===== src/rtl/duty_pkg.sv =====
`default_nettype none
// ============================================================================
// Module   : duty_pkg
// Purpose  : Shared FSM state type, default parameter values and a counter
//            width helper for the duty-cycle controller.
// Revision : 1.0 - initial release
// ============================================================================
package duty_pkg;

  // Hold/auto-repeat FSM states
  typedef enum logic [1:0] {
    IDLE   = 2'd0,
    DELAY  = 2'd1,
    REPEAT = 2'd2
  } state_t;

  localparam int DEF_WIDTH        = 4;
  localparam int DEF_CHANNELS     = 2;
  localparam int DEF_RESET_DUTY   = 1;
  localparam int DEF_REPEAT_DELAY = 8;
  localparam int DEF_REPEAT_RATE  = 2;
  localparam int DEF_WRAP         = 0;

  // Bits needed to hold the larger of the two tick reload values
  function automatic int cnt_width(input int a, input int b);
    int m;
    m = (a > b) ? a : b;
    return (m <= 1) ? 1 : $clog2(m + 1);
  endfunction

endpackage
`default_nettype wire


===== src/rtl/duty_btn_repeat.sv =====
`default_nettype none
// ============================================================================
// Module   : duty_btn_repeat
// Purpose  : Button edge detection plus hold/auto-repeat FSM. Emits one-cycle
//            inc/dec requests that the parent applies at the next clock edge.
// Revision : 1.0 - initial release
// ============================================================================
module duty_btn_repeat
  import duty_pkg::*;
#(
  parameter int SEL_W        = 1,
  parameter int REPEAT_DELAY = DEF_REPEAT_DELAY,
  parameter int REPEAT_RATE  = DEF_REPEAT_RATE
) (
  input  logic             clk,
  input  logic             rst_n,
  input  logic             tick,
  input  logic             up,
  input  logic             dn,
  input  logic [SEL_W-1:0] sel,
  input  logic             sel_ok,
  output logic             inc,
  output logic             dec
);

  localparam int             CNT_W      = cnt_width(REPEAT_DELAY, REPEAT_RATE);
  localparam logic [CNT_W-1:0] DELAY_LOAD = CNT_W'(REPEAT_DELAY);
  localparam logic [CNT_W-1:0] RATE_LOAD  = CNT_W'(REPEAT_RATE);
  localparam logic [CNT_W-1:0] CNT_ONE    = CNT_W'(1);

  state_t           state;
  logic [CNT_W-1:0] cnt;
  logic             owner_up;
  logic             up_q;
  logic             dn_q;
  logic [SEL_W-1:0] sel_q;

  logic up_acc;
  logic dn_acc;
  logic owner_held;
  logic hold_ok;
  logic rpt_fire;

  // Accept presses only from IDLE; dn wins a tie and a held button blocks the other
  always_comb begin
    dn_acc     = (state == IDLE) && sel_ok && dn && !dn_q && !(up && up_q);
    up_acc     = (state == IDLE) && sel_ok && up && !up_q && !dn;
    owner_held = owner_up ? up : dn;
    hold_ok    = (state != IDLE) && owner_held && (sel == sel_q);
    rpt_fire   = hold_ok && tick && (cnt == CNT_ONE);
    inc        = up_acc || (rpt_fire && owner_up);
    dec        = dn_acc || (rpt_fire && !owner_up);
  end

  // FSM, tick counter and previous-input registers
  always_ff @(posedge clk) begin
    if (!rst_n) begin
      state    <= IDLE;
      cnt      <= '0;
      owner_up <= 1'b0;
      up_q     <= 1'b0;
      dn_q     <= 1'b0;
      sel_q    <= '0;
    end else begin
      up_q  <= up;
      dn_q  <= dn;
      sel_q <= sel;
      case (state)
        IDLE: begin
          if (dn_acc) begin
            state    <= DELAY;
            cnt      <= DELAY_LOAD;
            owner_up <= 1'b0;
          end else if (up_acc) begin
            state    <= DELAY;
            cnt      <= DELAY_LOAD;
            owner_up <= 1'b1;
          end
        end
        DELAY, REPEAT: begin
          if (!hold_ok) begin
            // release or channel change abandons the hold
            state <= IDLE;
            cnt   <= '0;
          end else if (tick) begin
            if (cnt == CNT_ONE) begin
              state <= REPEAT;
              cnt   <= RATE_LOAD;
            end else begin
              cnt <= cnt - CNT_ONE;
            end
          end
        end
        default: begin
          state <= IDLE;
          cnt   <= '0;
        end
      endcase
    end
  end

endmodule
`default_nettype wire


===== src/rtl/duty_cycle_ctrl.sv =====
`default_nettype none
// ============================================================================
// Module   : duty_cycle_ctrl
// Purpose  : Multi-channel duty register bank adjusted by up/dn buttons with
//            hold-to-repeat, saturating or wrapping arithmetic, step pulse.
// Revision : 1.0 - initial release
// ============================================================================
module duty_cycle_ctrl
  import duty_pkg::*;
#(
  parameter int WIDTH        = DEF_WIDTH,
  parameter int CHANNELS     = DEF_CHANNELS,
  parameter int RESET_DUTY   = DEF_RESET_DUTY,
  parameter int REPEAT_DELAY = DEF_REPEAT_DELAY,
  parameter int REPEAT_RATE  = DEF_REPEAT_RATE,
  parameter int WRAP         = DEF_WRAP,
  localparam int SEL_W       = (CHANNELS > 1) ? $clog2(CHANNELS) : 1
) (
  input  logic                      clk,
  input  logic                      rst_n,
  input  logic                      tick,
  input  logic                      up,
  input  logic                      dn,
  input  logic [SEL_W-1:0]          sel,
  output logic [CHANNELS*WIDTH-1:0] duty,
  output logic                      step
);

  localparam logic [WIDTH-1:0] RESET_VAL = WIDTH'(RESET_DUTY);
  localparam logic [WIDTH-1:0] ONE       = WIDTH'(1);
  localparam logic [SEL_W:0]   CH_LIM    = (SEL_W + 1)'(CHANNELS);

  logic             sel_ok;
  logic             inc;
  logic             dec;
  logic [WIDTH-1:0] chan [CHANNELS];

  // Next value for one step, holding at the rails unless wrapping is enabled
  function automatic logic [WIDTH-1:0] bump(input logic [WIDTH-1:0] v, input logic down);
    if (down) begin
      if ((v == '0) && (WRAP == 0)) return v;
      return v - ONE;
    end
    if ((v == '1) && (WRAP == 0)) return v;
    return v + ONE;
  endfunction

  // Out-of-range channel indices disable the buttons entirely
  assign sel_ok = ({1'b0, sel} < CH_LIM);

  duty_btn_repeat #(
    .SEL_W        (SEL_W),
    .REPEAT_DELAY (REPEAT_DELAY),
    .REPEAT_RATE  (REPEAT_RATE)
  ) u_btn (
    .clk    (clk),
    .rst_n  (rst_n),
    .tick   (tick),
    .up     (up),
    .dn     (dn),
    .sel    (sel),
    .sel_ok (sel_ok),
    .inc    (inc),
    .dec    (dec)
  );

  // Step pulse marks every attempted change, including saturated ones
  always_ff @(posedge clk) begin
    if (!rst_n) step <= 1'b0;
    else        step <= inc | dec;
  end

  for (genvar k = 0; k < CHANNELS; k++) begin : g_ch
    // Only the selected channel moves; the rest hold
    always_ff @(posedge clk) begin
      if (!rst_n) begin
        chan[k] <= RESET_VAL;
      end else if ((inc || dec) && (sel == SEL_W'(k))) begin
        chan[k] <= bump(chan[k], dec);
      end
    end
    assign duty[k*WIDTH +: WIDTH] = chan[k];
  end

endmodule
`default_nettype wire


===== config.mk =====
export PLATFORM = ihp-sg13g2
export DESIGN_NAME = duty_cycle_ctrl
export DESIGN_NICKNAME = d
export VERILOG_FILES = /design/src/rtl/duty_pkg.sv /design/src/rtl/duty_btn_repeat.sv /design/src/rtl/duty_cycle_ctrl.sv
export SDC_FILE = /design/constraint.sdc
export NUM_CORES = 1
export LEC_CHECK = 0
export BUFFER_PORTS_ARGS = -buffer_cell sg13g2_buf_2
export CORE_AREA = 18 18 81 84
export CTS_BUF_LIST = sg13g2_buf_8
export DETAILED_ROUTE_END_ITERATION = 10
export DIE_AREA = 0 0 99 102
export GPL_ROUTABILITY_DRIVEN = 0
export PLACE_DENSITY_LB_ADDON = 0.3
export SYNTH_ARGS = -nofsm -noshare
export SYNTH_HDL_FRONTEND = slang
export SYNTH_HIERARCHICAL = 1
export SYNTH_SLANG_ARGS = --single-unit

===== constraint.sdc =====
create_clock -name clk -period 2.5 [get_ports clk]
set_input_delay 0 -clock clk [delete_from_list [all_inputs] [get_ports clk]]
set_output_delay 0 -clock clk [all_outputs]
set_load 0.01 [all_outputs]

===== ihp-sg13g2_excerpts/config.mk =====
# From ihp-sg13g2/config.mk (excerpt)
# A value set with ?= is a default, which the design's own settings replace.
export DONT_USE_CELLS += \
sg13g2_lgcp_1 \
sg13g2_sighold \
sg13g2_slgcp_1 \
sg13g2_dfrbp_2
export CORE_MARGIN ?= 17.5
export PLACE_DENSITY ?= 0.65
export MIN_ROUTING_LAYER    ?= Metal2
export MAX_ROUTING_LAYER    ?= Metal5

===== ihp-sg13g2_excerpts/tech.lef =====
# From ihp-sg13g2/lef/sg13g2_tech.lef (excerpt)
LAYER Metal1
  TYPE ROUTING ;
  DIRECTION HORIZONTAL ;
  PITCH 0.42 ;
  WIDTH 0.16 ;
END Metal1
LAYER Metal2
  TYPE ROUTING ;
  DIRECTION VERTICAL ;
  PITCH 0.48 ;
  WIDTH 0.20 ;
END Metal2
LAYER Metal3
  TYPE ROUTING ;
  DIRECTION HORIZONTAL ;
  PITCH 0.42 ;
  WIDTH 0.20 ;
END Metal3
LAYER Metal4
  TYPE ROUTING ;
  DIRECTION VERTICAL ;
  PITCH 0.48 ;
  WIDTH 0.20 ;
END Metal4
LAYER Metal5
  TYPE ROUTING ;
  DIRECTION HORIZONTAL ;
  PITCH 0.42 ;
  WIDTH 0.20 ;
END Metal5
# From ihp-sg13g2/lef/sg13g2_stdcell.lef (excerpt)
SITE CoreSite
  CLASS CORE ;
  SIZE 0.48 BY 3.78 ;
END CoreSite

===== ihp-sg13g2_excerpts/setRC.tcl =====
# From ihp-sg13g2/setRC.tcl (excerpt)
# kohm/um and pF/um, for estimates until the routed wires are extracted.
set_layer_rc -layer Metal2 -resistance 2.53519E-03 -capacitance 1.69121E-04
set_layer_rc -layer Metal3 -resistance 1.54329E-03 -capacitance 1.82832E-04
set_layer_rc -layer Metal4 -resistance 6.31424E-04 -capacitance 1.66454E-04
set_layer_rc -layer Metal5 -resistance 6.84051E-04 -capacitance 8.57431E-05
set_wire_rc -signal -resistance 2.07259E-03 -capacitance 1.73072E-04
set_wire_rc -clock -resistance 2.48603E-03 -capacitance 1.44812E-04

===== ihp-sg13g2_excerpts/cells.lib =====
/* Parts of the Liberty data used for synthesis and timing (excerpt, values as in the source). It
   holds, for a selection of cell families, the type with the most instances after synthesis of run
   1. Some cells of the worst setup path after layout of run 1 are included. Delay tables are given
   for some arcs of that path, cut to the rows and columns near its slews and loads. Where several
   tables fit an arc's edges, the slowest sets its delay; tables that set no delay on this path are
   left out. Further tables are examples, with their first few index points only. Everything else is
   left out. */
/* ihp-sg13g2/lib/sg13g2_stdcell_typ_1p20V_25C.lib */
library (sg13g2_stdcell_typ_1p20V_25C) {
  delay_model : table_lookup;
  capacitive_load_unit (1,pf);
  leakage_power_unit : "1pW";
  time_unit : "1ns";
  voltage_unit : "1V";
  input_threshold_pct_fall : 50;
  input_threshold_pct_rise : 50;
  nom_temperature : 25;
  nom_voltage : 1.2;
  output_threshold_pct_fall : 50;
  output_threshold_pct_rise : 50;
  slew_lower_threshold_pct_fall : 20;
  slew_lower_threshold_pct_rise : 20;
  slew_upper_threshold_pct_fall : 80;
  slew_upper_threshold_pct_rise : 80;
  operating_conditions (sg13g2_stdcell_typ_1p20V_25C) {
    process : 1;
    temperature : 25;
    voltage : 1.2;
  }
  lu_table_template (TIMING_DELAY_7x7ds1) {
    variable_1 : input_net_transition;
    variable_2 : total_output_net_capacitance;
  }
  power_lut_template (passive_POWER_7x1ds1) {
    variable_1 : input_transition_time;
  }
  cell (sg13g2_a221oi_1) {
    area : 14.5152;
    pin (Y) {
      direction : "output";
      function : "!((A1*A2)+(B1*B2)+C1)";
      max_capacitance : 0.3;
      timing () {
        related_pin : "A2";
        timing_sense : negative_unate;
        timing_type : combinational;
        when : "(A1 * B1 * !B2 * !C1)";
        cell_rise (TIMING_DELAY_7x7ds1) {
          index_1 ("0.0186, 0.0966, 0.174");
          index_2 ("0.001, 0.0234");
          values ( \
            "0.118621, 0.318279", \
            "0.148888, 0.349803", \
            "0.16945, 0.373222" \
          );
        }
      }
    }
    pin (A1) {
      direction : "input";
      capacitance : 0.00296655;
    }
    pin (A2) {
      direction : "input";
      capacitance : 0.00300247;
    }
    pin (B1) {
      direction : "input";
      capacitance : 0.00292453;
    }
    pin (B2) {
      direction : "input";
      capacitance : 0.00302059;
    }
    pin (C1) {
      direction : "input";
      capacitance : 0.0028559;
    }
  }
  cell (sg13g2_buf_1) {
    area : 7.2576;
    pin (X) {
      direction : "output";
      function : "A";
      max_capacitance : 0.3;
      timing () {
        related_pin : "A";
        timing_sense : positive_unate;
        timing_type : combinational;
        cell_rise (TIMING_DELAY_7x7ds1) {
          index_1 ("0.0966, 0.174, 0.3294");
          index_2 ("0.0234, 0.039");
          values ( \
            "0.149228, 0.192875", \
            "0.170779, 0.214343", \
            "0.202704, 0.246186" \
          );
        }
      }
    }
    pin (A) {
      direction : "input";
      capacitance : 0.00226339;
    }
  }
  cell (sg13g2_dfrbpq_1) {
    area : 48.9888;
    cell_leakage_power : 510.516;
    pin (Q) {
      direction : "output";
      function : "IQ";
      max_capacitance : 0.3;
      timing () {
        related_pin : "CLK";
        timing_sense : non_unate;
        timing_type : rising_edge;
        cell_fall (TIMING_DELAY_7x7ds1) {
          index_1 ("0.0186, 0.0966, 0.174");
          index_2 ("0.001, 0.0234, 0.039");
          values ( \
            "0.154285, 0.209118, 0.243731", \
            "0.191894, 0.246853, 0.281603", \
            "0.217177, 0.272107, 0.306819" \
          );
        }
      }
    }
    pin (CLK) {
      direction : "input";
      capacitance : 0.00276968;
      internal_power () {
        rise_power (passive_POWER_7x1ds1) {
          index_1 ("0.0186, 0.0966, 0.174");
          values ( \
            "0.0110468, 0.0106605, 0.0106869" \
          );
        }
      }
    }
    pin (D) {
      direction : "input";
      capacitance : 0.00141962;
    }
    pin (RESET_B) {
      direction : "input";
      capacitance : 0.00508666;
    }
    ff (IQ,IQN) {
      clear : "RESET_B'";
      clocked_on : "CLK";
      next_state : "D";
    }
  }
  cell (sg13g2_inv_1) {
    area : 5.4432;
    cell_leakage_power : 63.0032;
    pin (Y) {
      direction : "output";
      function : "!(A)";
      max_capacitance : 0.3;
    }
    pin (A) {
      direction : "input";
      capacitance : 0.00286745;
    }
  }
  cell (sg13g2_nand2b_1) {
    area : 9.072;
    pin (Y) {
      direction : "output";
      function : "!(!A_N*B)";
      max_capacitance : 0.3;
      timing () {
        related_pin : "A_N";
        timing_sense : positive_unate;
        timing_type : combinational;
        cell_fall (TIMING_DELAY_7x7ds1) {
          index_1 ("0.0186, 0.0966, 0.174");
          index_2 ("0.001, 0.0234, 0.039");
          values ( \
            "0.0626503, 0.158686, 0.222765", \
            "0.0948581, 0.191487, 0.25572", \
            "0.11484, 0.211766, 0.276001" \
          );
        }
      }
    }
    pin (A_N) {
      direction : "input";
      capacitance : 0.00224218;
    }
    pin (B) {
      direction : "input";
      capacitance : 0.00302537;
    }
  }
  cell (sg13g2_o21ai_1) {
    area : 9.072;
    cell_leakage_power : 126.64;
    pin (Y) {
      direction : "output";
      function : "!((A1+A2)*B1)";
      max_capacitance : 0.3;
      timing () {
        related_pin : "A2";
        timing_sense : negative_unate;
        timing_type : combinational;
        cell_rise (TIMING_DELAY_7x7ds1) {
          index_1 ("0.0186, 0.0966, 0.174");
          index_2 ("0.001, 0.0234");
          values ( \
            "0.0584838, 0.216364", \
            "0.0878974, 0.251992", \
            "0.108542, 0.286795" \
          );
        }
      }
    }
    pin (A1) {
      direction : "input";
      capacitance : 0.00337155;
    }
    pin (A2) {
      direction : "input";
      capacitance : 0.0033406;
    }
    pin (B1) {
      direction : "input";
      capacitance : 0.00320963;
    }
  }
}

=== Cells and area after synthesis of run 1, for the excerpt's cell types ===
{| class="wikitable"
|+ Instances and area
! cell !! number !! area (um2)
|-
| dfrbpq_1 || 19 || 930.8
|-
| inv_1 || 17 || 92.5
|-
| o21ai_1 || 12 || 108.9
|-
| a221oi_1 || 8 || 116.1
|-
| nand2b_1 || 6 || 54.4
|-
| types not in the excerpt (30) || 106 || 1152.1
|-
| total || 168 || 2454.8
|}

=== Cell delays on the worst setup path of the routed design of run 1 ===
Loads are pin plus wire capacitance. Wire resistance can move a delay away from a plain table lookup.

* Path kind: reg2reg
* Launch clock arrival: 0.1385 ns

{| class="wikitable"
|+ Arcs
! cell !! timing arc !! edge in and out !! wire delay to the input (ns) !! slew at the input (ns) !! output load (pF) !! arc delay (ns)
|-
| dfrbpq_1 || CLK to Q || rise to fall || 0.0000 || 0.0243 || 0.0191 || 0.2013
|-
| nand2b_1 || A_N to Y || fall to fall || 0.0002 || 0.0664 || 0.0122 || 0.1304
|-
| nor4_1 || D to Y || fall to rise || 0.0002 || 0.0835 || 0.0183 || 0.2997
|-
| nand3_1 || B to Y || rise to fall || 0.0003 || 0.3517 || 0.0041 || 0.1483
|-
| o21ai_1 || A2 to Y || fall to rise || 0.0000 || 0.0992 || 0.0222 || 0.2437
|-
| buf_1 || A to X || rise to rise || 0.0002 || 0.2470 || 0.0289 || 0.2010
|-
| buf_1 || A to X || rise to rise || 0.0001 || 0.1247 || 0.0295 || 0.1738
|-
| nand2_1 || A to Y || rise to fall || 0.0003 || 0.1263 || 0.0038 || 0.0729
|-
| o21ai_1 || A2 to Y || fall to rise || 0.0000 || 0.0519 || 0.0047 || 0.0973
|-
| nand3_1 || C to Y || rise to fall || 0.0000 || 0.0846 || 0.0036 || 0.0953
|-
| a221oi_1 || A2 to Y || fall to rise || 0.0000 || 0.0797 || 0.0038 || 0.1677
|}

* Data arrival time: 1.9716 ns
* Data required time: 2.4968 ns
* Slack: 0.5252 ns

==> impl_metrics.yaml, run 1 <==
power_and_ir_drop:
  pwr-share-seq: 0.584
  combPwrFrac: 0.104
  p_int_mw: 0.6042
  pwr_density_cell_mw_per_mm2: 263.8
  switchingPower_mw: 0.1385
  swShare: 0.1865
  clockPowerShare: 0.311
  p_leak_nw: 83.86
  vdd_ir_drop_max_v: 0.001362
floorplan:
  die_area_mm2: 0.01010
  rows: 17
  die_h_um: 102
  n_tap_cell: 0
  start_util: 0.6122
  core-area_mm2: 0.004010
  ios: 15
  die_w_um: 99
sta:
  clock_skew_ns: 0.003466
  drv_fanout: 0
  period_minus_slack_ns: 1.975
  max_freq_ghz: 0.5064
  period_share: 0.7899
  rsz0062_at_grt: "no"
  relSlewSlack: 0.8597
  setup_viol: 0
  finalHoldWorstSlack_ns: 0.03621
  finalMaxSlewViolations: 0
  timing.final.ws_setup_ns: 0.5252
  final_hold_viol_count: 0
  fin_tns_setup_ns: 0
  tightest_slew_ns: 0.3517
clocking:
  cts-hold-fix-buffers: 0
  clock_latency_ns: 0.14
  cts-resized-gates: 0
  cts_tree: "done"
  clk_pin_slew_ns: 0.03
  h-tree-depth: 2
  cts_buffer_depth: 2
  postCtsSetupBuffers: 0
  cts_buffers: 5
  cts_root_buffer: "buf_8"
  cts.sinks: 19
route:
  drt_iter0_drc: 116
  wl_per_cell_um: 20.51
  postRouteAntennaNets: 0
  num_vias: 1290
  drtPass1Iterations: 4
  drc: 0
  vias_per_cell: 6.114
  wl_um: 4327
critical_path:
  startpoint_type: "flop"
  cp_max_fo: 8
  r2r_setup_slack_ns: 0.53
  worst_ep_required_time_ns: 2.50
  critPathCaptureType: "flop"
  crit_arrival_ns: 1.97
  worstSetupPathType: "reg2reg"
global_routing:
  antenna_found_initial: 0
  grt_pass1_wl_um: 7322
  grtUsageTotal: 0.06623
  grt_max_degree: 9
  grt_overflow: 0
  grt_pass1_vias: 1228
final_layout:
  diodes: 0
  nFillCells: 216
  multiInputGateArea_mm2: 0.001339
  final_area_mm2: 0.002816
  seqCellArea_um2: 930.8
  drive_above_1_share: 0.1422
  final_nets: 218
  syn_to_final_growth_pct: 14.71
status:
  outcome: "finished clean"
synth:
  ys_types: 35
  yosysSeqAreaShare: 0.3792
  yosysWarnings: 4
  synthCells: 168
  synthFlopType: "dfrbpq_1"
  ys_seq_elements: 19
  synth_area_mm2: 0.002455
  syn_area_per_cell_um2: 14.61
placement:
  dp_hpwl_um: 3299
  pre_cts_ws_ns: 0.5616
  dpl_cell_area_mm2: 0.002693
  io_buffers: 14
min_path:
  hp-class: "in2reg"
run:
  cap_violations: 0
[per-stage QoR]
| stage | util | total power, mW | std cells |
|---|---|---|---|
| 2_1_floorplan | - | 0.4959 | 189 |
| 3_3_place_gp | 0.6715 | 0.5098 | 205 |
| 3_5_place_dp | 0.6715 | 0.5129 | 205 |
| 4_1_cts | 0.7023 | 0.7451 | 211 |
| 5_1_grt | 0.7023 | 0.7736 | 211 |
| 6_report | 0.7023 | 0.7428 | 211 |
[Yosys cell counts (5+ instances only)]
master	number	area [um2]
nand2b_1	6	54.43
inv_1	17	92.53
nand4_1	5	54.43
a21oi_1	7	63.50
nor3_1	8	72.58
nor2_1	12	87.09
dfrbpq_1	19	930.8
a221oi_1	8	116.1
nand2_1	11	79.83
and2_1	8	72.58
nand3_1	8	72.58
o21ai_1	12	108.9
[flip-flops by register name (all words and copies together), names as in the netlist]
| name | flops |
|---|---|
| u_btn/dn_q | 1 |
| chan | 8 |
| u_btn/sel_q | 1 |
| u_btn/up_q | 1 |
| u_btn/state | 2 |
| u_btn/owner_up | 1 |
| u_btn/cnt | 4 |
| step | 1 |
[final timing paths]
kind,to,cells after the start,start
min reg2reg,chan[0][0],1,chan[0][0]
max reg2reg,chan[0][2],10,u_btn/cnt[2]
min,u_btn/up_q,2,up
max,chan[0][2],10,u_btn/cnt[2]
[critical path, stage by stage (launching register included)]
cell and delay, ns:
dfrbpq_1 0.20, nand2b_1 0.13, nor4_1 0.30, nand3_1 0.15, o21ai_1 0.24, buf_1 0.20, buf_1 0.17, nand2_1 0.07
o21ai_1 0.10, nand3_1 0.10, a221oi_1 0.17
[cell families (layout without fill, tap and decap cells)]
| logic type | after synthesis | count (layout) | synth area share |
|---|---|---|---|
| buffers and inverters | 20 | 42 | 0.06948 |
| DFF | 19 | 19 | 0.3792 |
| AOI/OAI and AO/OA | 33 | 33 | 0.1478 |
| muxes | 4 | 4 | 0.03030 |
| and+or+nand+nor | 88 | 88 | 0.3555 |
| xor gates and xnor gates | 2 | 2 | 0.01183 |
| other | 2 | 23 | 0.005913 |
[power groups by stage]
stage / clock, mW / combinational [mW] / sequential (mW)
after detailed placement: 0 / 0.0758 / 0.437
after floorplan: 0 / 0.0604 / 0.436
final: 0.231 / 0.0774 / 0.434
after CTS: 0.235 / 0.0763 / 0.434
after global placement: 0 / 0.0734 / 0.436
after global routing: 0.252 / 0.0869 / 0.435
[layout make-up]
cell class                 count  share of cell area
clock buffer                   5             0.04188
multi-input combinational    127              0.4755
clock inverter                 1            0.001933
timing repair buffer          19             0.05799
sequential                    19              0.3305
inverter                      17             0.03286
tie                           23             0.05928
[per-layer routing]
metal   up-vias  global-route usage  wire length [um]
Metal5        -                   0                 0
Metal3       34             0.08361              1585
Metal4        0                   0               224
Metal2      576              0.1928              2517
Metal1      680                   -                 -
[layout by cell type, fill, tap and decap left out, types with 4 or more instances in the layout]
master / count
a21oi_1: 7
a221oi_1: 8
and2_1: 8
and4_1: 4
buf_1: 5
buf_2: 14
buf_8: 5
dfrbpq_1: 19
inv_1: 18
nand2_1: 11
nand2b_1: 6
nand3_1: 8
nand4_1: 5
nor2_1: 12
nor2b_1: 4
nor3_1: 8
nor4_1: 4
o21ai_1: 12
tiehi: 23
Power figures use the tool's default switching activity.
==> inputs of run 2 (changes only) <==
- ABC_AREA: default -> 1
- CORE_AREA: 18 18 81 84 -> default
- CORE_MARGIN: default -> 18
- CORE_UTILIZATION: default -> 54
- DIE_AREA: 0 0 99 102 -> default
- clock period: 2.5 -> 1.6 ns (I/O delays scaled with it)
==> impl_metrics.yaml, run 2 <==
sta:
  max_freq_ghz: 0.6525
  timing.final.ws_setup_ns: 0.06745
  clock_skew_ns: 0.001802
  final_hold_viol_count: 0
  period_share: 0.9578
  finalHoldWorstSlack_ns: 0.02531
  setup_viol: 0
  relSlewSlack: 0.9053
  drv_fanout: 0
  finalMaxSlewViolations: 0
  tightest_slew_ns: 0.2374
  rsz0062_at_grt: "yes"
  period_minus_slack_ns: 1.533
global_routing:
  grt_pass1_vias: 1134
  grt_pass1_wl_um: 6573
  grt_max_degree: 9
  grtUsageTotal: 0.05638
  antenna_found_initial: 0
  grt_overflow: 0
critical_path:
  cp_max_fo: 4
  crit_arrival_ns: 1.54
  rr_startpoint: "u_btn/cnt[3]"
  cp_slowest_stage_delay_ns: 0.18
  critPathCaptureType: "flop"
  worstRegToRegCells: 14
  r2r-end: "chan[0][3]"
  worstSetupPathType: "reg2reg"
  r2r_setup_slack_ns: 0.07
  path_cells: "nor2_2, nand3_1, inv_1, nand2_2, nand2b_1, o21ai_1, buf_2, inv_4, nor2_2, nand4_1, nand3_1, buf_1, nand3_1, o21ai_1"
  cp_num_buf_inv: 4
  startpoint_type: "flop"
  crit_top_cell: "nand3_1"
  worst_ep_required_time_ns: 1.61
  cpMaxStageDelayCell: "dfrbpq_2"
  crit_family: "simple AND/OR/NAND/NOR gates"
clocking:
  h-tree-depth: 2
  clock_latency_ns: 0.14
  clk_pin_slew_ns: 0.03
  cts_buffers: 5
  cts.sinks: 19
  cts_buffer_depth: 2
  cts_tree: "done"
  cts_root_buffer: "buf_8"
final_layout:
  drive_above_1_share: 0.1775
  final_nets: 238
  fin_cells: 231
  final_cell_mix: "nand2_1, inv_1, tiehi"
  utilization: 0.6793
  largest_reg_flops: 8
  final_common_cell: "nand2_1"
  nFillCells: 213
  diodes: 0
  largest-register: "chan"
  syn_to_final_growth_pct: 22.08
  top_regs: "chan (8), u_btn/cnt (4), u_btn/state (2)"
synth:
  synth_top_cells_by_area: "dfrbpq_1, nand2_1, nand3_1, xnor2_1, inv_1"
  yosysWarnings: 4
  ys_types: 22
  synth_common_cells: "nand2_1, inv_1, dfrbpq_1, nand3_1"
  yosysTopAreaCell: "dfrbpq_1"
  syn_area_per_cell_um2: 13.16
  synthFlopType: "dfrbpq_1"
  yosysMostFrequentCell: "nand2_1"
  yosysSeqAreaShare: 0.4017
  synth_top_area_frac: 0.4017
  synthCells: 176
  synth_area_mm2: 0.002317
  ys_seq_elements: 19
placement:
  dp_cells: 214
  dp_hpwl_um: 3096
  pre_cts_ws_ns: -0.01154
  io_buffers: 14
min_path:
  hold_depth: 3
  min_from: "dn"
  min_to: "u_btn/dn_q"
  hp-class: "in2reg"
status:
  outcome: "finished clean"
route:
  metal4_length_um: 173
  vias_per_cell: 5.407
  wl_per_cell_um: 17.86
  top_layer: "Metal4"
  postRouteAntennaNets: 0
  drt_iter0_drc: 48
  drc: 0
  wl_metal3_um: 1535
  wl_um: 4125
  drtPass1Iterations: 4
  wl_metal2_um: 2416
  num_vias: 1249
floorplan:
  ios: 15
  n_tap_cell: 0
  die_area_mm2: 0.01030
  die_w_um: 101.5
  die_h_um: 101.5
  core-area_mm2: 0.004164
  start_util: 0.5564
  rows: 17
power_and_ir_drop:
  p_leak_nw: 97.50
  power_mw: 1.417
  vdd_ir_drop_max_v: 0.005386
  pwr_density_cell_mw_per_mm2: 501.0
run:
  cap_violations: 0
[run 2: changes by cell type after synthesis, moves of 5 or more]
cell	change
nor3_1	-6
a221oi_1	-8
and2_1	-8
nand2_1	+29
nand3_1	+11
xnor2_1	+8
nand2b_1	-5
inv_1	+9
[run 2: where the power goes]
part	switching, mW	internal [mW]	total [mW]
sequential	0.0350	0.720	0.755
clock	0.129	0.232	0.361
combinational	0.172	0.129	0.301
total	0.336	1.08	1.42
[run 2: cell type report]
type / instances / area (um2) / area share
flip-flops and latches: 19 / 936.2 / 0.3310
clock inverters: 1 / 5.443 / 0.001924
repair buffers: 31 / 274.0 / 0.09686
clock buffers: 5 / 117.9 / 0.04169
tie cells: 22 / 159.7 / 0.05645
inverters: 28 / 163.3 / 0.05773
multi-input cells: 125 / 1172 / 0.4144
[run 2: tightest hold or removal path, cell delays in order]
cell and delay, ns:
buf_2 0.07, nand2_1 0.04, inv_1 0.03
[run 2: per-stage QoR]
step | TNS [ns] | instance area (um2)
final | 0 | 2829
after global routing | -0.2708 | 2829
after CTS | 0 | 2711
after detailed placement | -0.01154 | 2586
after global placement | 0 | 2586
after floorplan | 0 | 2462
[run 2: what timing repair did]
| action | CTS | global route |
|---|---|---|
| setup buffers | 0 | 11 |
| hold buffers | 0 | 0 |
| pin swaps | 0 | 5 |
| endpoints found under the setup margin | 1 | 8 |
| resized for setup | 1 | 10 |
| cloned | 0 | 0 |
[run 2: worst max-delay path by stage]
| stage | startpoint | endpoint | slack, ns | depth (start not counted) |
|---|---|---|---|---|
| after floorplan | u_btn/owner_up | chan[1][3] | 0.15 | 14 |
| after global placement | u_btn/cnt[2] | chan[1][3] | 0.08 | 13 |
| after detailed placement | u_btn/cnt[2] | chan[1][3] | -0.01 | 15 |
| after CTS | u_btn/cnt[2] | chan[1][3] | 0.03 | 15 |
| after global routing | u_btn/cnt[2] | chan[1][3] | -0.07 | 15 |
| final | u_btn/cnt[3] | chan[0][3] | 0.07 | 14 |
[run 2: routing by layer]
metal | up-vias | track usage
Metal3 | 38 | 0.07915
Metal1 | 670 | -
Metal2 | 541 | 0.1574
Metal5 | - | 0
Metal4 | 0 | 0
[run 2: kinds of logic (layout without fill, tap and decap cells)]
logic type,count (synthesis),in the layout,synth area share
compound gates,19,19,0.08066
xor+xnor,13,13,0.08144
simple gates,93,93,0.3406
other cells,2,22,0.006265
flops,19,19,0.4017
buf+inv,30,65,0.08927
==> inputs of run 3 (changes only) <==
- HOLD_SLACK_MARGIN: default -> 0.03
==> impl_metrics.yaml, run 3 (synthesized netlist as in run 2, its figures left out) <==
clocking:
  cts_root_buffer: "buf_8"
  clock_latency_ns: 0.14
  h-tree-depth: 2
  cts_tree: "done"
  cts_buffers: 5
  cts_buffer_depth: 2
  cts.sinks: 19
  clk_pin_slew_ns: 0.03
final_layout:
  final_nets: 238
  drive_above_1_share: 0.1732
  final_cell_mix: "nand2_1, inv_1, tiehi"
  largest-register: "chan"
  largest_reg_flops: 8
  final_area_mm2: 0.002847
  top_regs: "chan (8), u_btn/cnt (4), u_btn/state (2)"
  diodes: 0
  fin_cells: 231
  syn_to_final_growth_pct: 22.87
  final_common_cell: "nand2_1"
global_routing:
  grt_pass1_vias: 1151
  grtUsageTotal: 0.05777
  antenna_found_initial: 0
  grt_max_degree: 9
  grt_overflow: 0
  grt_pass1_wl_um: 6717
route:
  postRouteAntennaNets: 0
  wl_um: 4272
  metal4_length_um: 268
  wl_metal3_um: 1562
  num_vias: 1268
  drc: 0
  drtPass1Iterations: 4
  wl_per_cell_um: 18.49
  vias_per_cell: 5.489
  top_layer: "Metal4"
  wl_metal2_um: 2441
  drt_iter0_drc: 65
placement:
  io_buffers: 14
  dp_cells: 214
  dp_hpwl_um: 3096
  dpl_cell_area_mm2: 0.002586
sta:
  finalMaxSlewViolations: 0
  clock_skew_ns: 0.003432
  relSlewSlack: 0.9055
  final_hold_viol_count: 0
  rsz0062_at_grt: "yes"
  tightest_slew_ns: 0.2370
  period_minus_slack_ns: 1.596
  max_freq_ghz: 0.6264
  period_share: 0.9977
  setup_viol: 0
  drv_fanout: 0
critical_path:
  crit_arrival_ns: 1.60
  critPathCaptureType: "flop"
  worst_ep_required_time_ns: 1.60
  cpMaxStageDelayCell: "dfrbpq_2"
  rr_startpoint: "u_btn/cnt[3]"
  cp_slowest_stage_delay_ns: 0.18
  path_cells: "nor2_2, nand3_1, inv_1, nand2_2, nand2b_1, o21ai_1, buf_2, inv_4, nor2_2, nand4_1, nand3_1, buf_2, nand3_1, o21ai_1"
  worstSetupPathType: "reg2reg"
  worstRegToRegCells: 14
  r2r-end: "chan[0][2]"
  startpoint_type: "flop"
  crit_top_cell: "nand3_1"
  cp_num_buf_inv: 4
  cp_max_fo: 4
  crit_family: "simple AND/OR/NAND/NOR gates"
  r2r_setup_slack_ns: 0.004
floorplan:
  ios: 15
  die_h_um: 101.5
  die_area_mm2: 0.01030
  rows: 17
  core-area_mm2: 0.004164
  start_util: 0.5564
  n_tap_cell: 0
  die_w_um: 101.5
status:
  outcome: "finished clean"
run:
  cap_violations: 0
power_and_ir_drop:
  pwr_density_cell_mw_per_mm2: 498.7
  vdd_ir_drop_max_v: 0.007164
  power_mw: 1.420
  p_leak_nw: 96.53
min_path:
  min_to: "step"
  hp-class: "in2reg"
  hold_depth: 3
  min_from: "rst_n"
[run 3: changes by cell type in the layout (fill, tap and decap cells not counted), sizes merged]
cell,change
dlygate4sd3,+1
buf,-3
dlygate4sd2,+2
[run 3: worst max-delay path by stage]
| stage | slack [ns] | cells after the start | to | startpoint |
|---|---|---|---|---|
| 3_3_place_gp | 0.08 | 13 | chan[1][3] | u_btn/cnt[2] |
| 3_5_place_dp | -0.01 | 15 | chan[1][3] | u_btn/cnt[2] |
| 4_1_cts | 0.02 | 17 | chan[1][3] | up |
| 6_report | 0.004 | 14 | chan[0][2] | u_btn/cnt[3] |
| 5_1_grt | -0.16 | 15 | chan[1][3] | u_btn/cnt[3] |
| 2_1_floorplan | 0.15 | 14 | chan[1][3] | u_btn/owner_up |
[run 3: power by group]
part / switching, mW / internal [mW]
combinational: 0.172 / 0.130
clock: 0.131 / 0.232
sequential: 0.0349 / 0.720
[run 3: metal layers]
| layer | vias to the layer above | global-route usage |
|---|---|---|
| Metal3 | 51 | 0.08018 |
| Metal5 | - | 0 |
| Metal1 | 668 | - |
| Metal2 | 549 | 0.1625 |
| Metal4 | 0 | 0 |
[run 3: layout make-up]
class	count	area, um2
clock buffers	5	117.9
clock inverters	1	5.443
fillers	213	1317
inverters	28	163.3
multi-input cells	125	1176
flip-flops and latches	19	934.4
tie cells	22	159.7
repair buffers	31	290.3
[run 3: tightest hold or removal path: cells and delay by family]
family,cells,cell delay (ns)
buf+inv,2,0.12
compound gates,1,0.03
[run 3: what timing repair did]
item / CTS / global route
resized for setup: 1 / 12
pin swaps: 0 / 5
hold buffers: 3 / 0
setup buffers: 0 / 10
hold endpoints to repair: 3 / 0
setup endpoints to repair: 1 / 8
[run 3: through the flow]
stage	utilization	hold slack (ns)	setup slack (ns)	TNS, ns
2_1_floorplan	-	0.07935	0.1528	0
3_3_place_gp	0.6209	0.1629	0.07712	0
3_5_place_dp	0.6209	0.1703	-0.01154	-0.01154
4_1_cts	0.6627	0.04845	0.01541	0
5_1_grt	0.6837	0.05524	-0.1614	-0.8387
6_report	0.6837	0.05352	0.003679	0
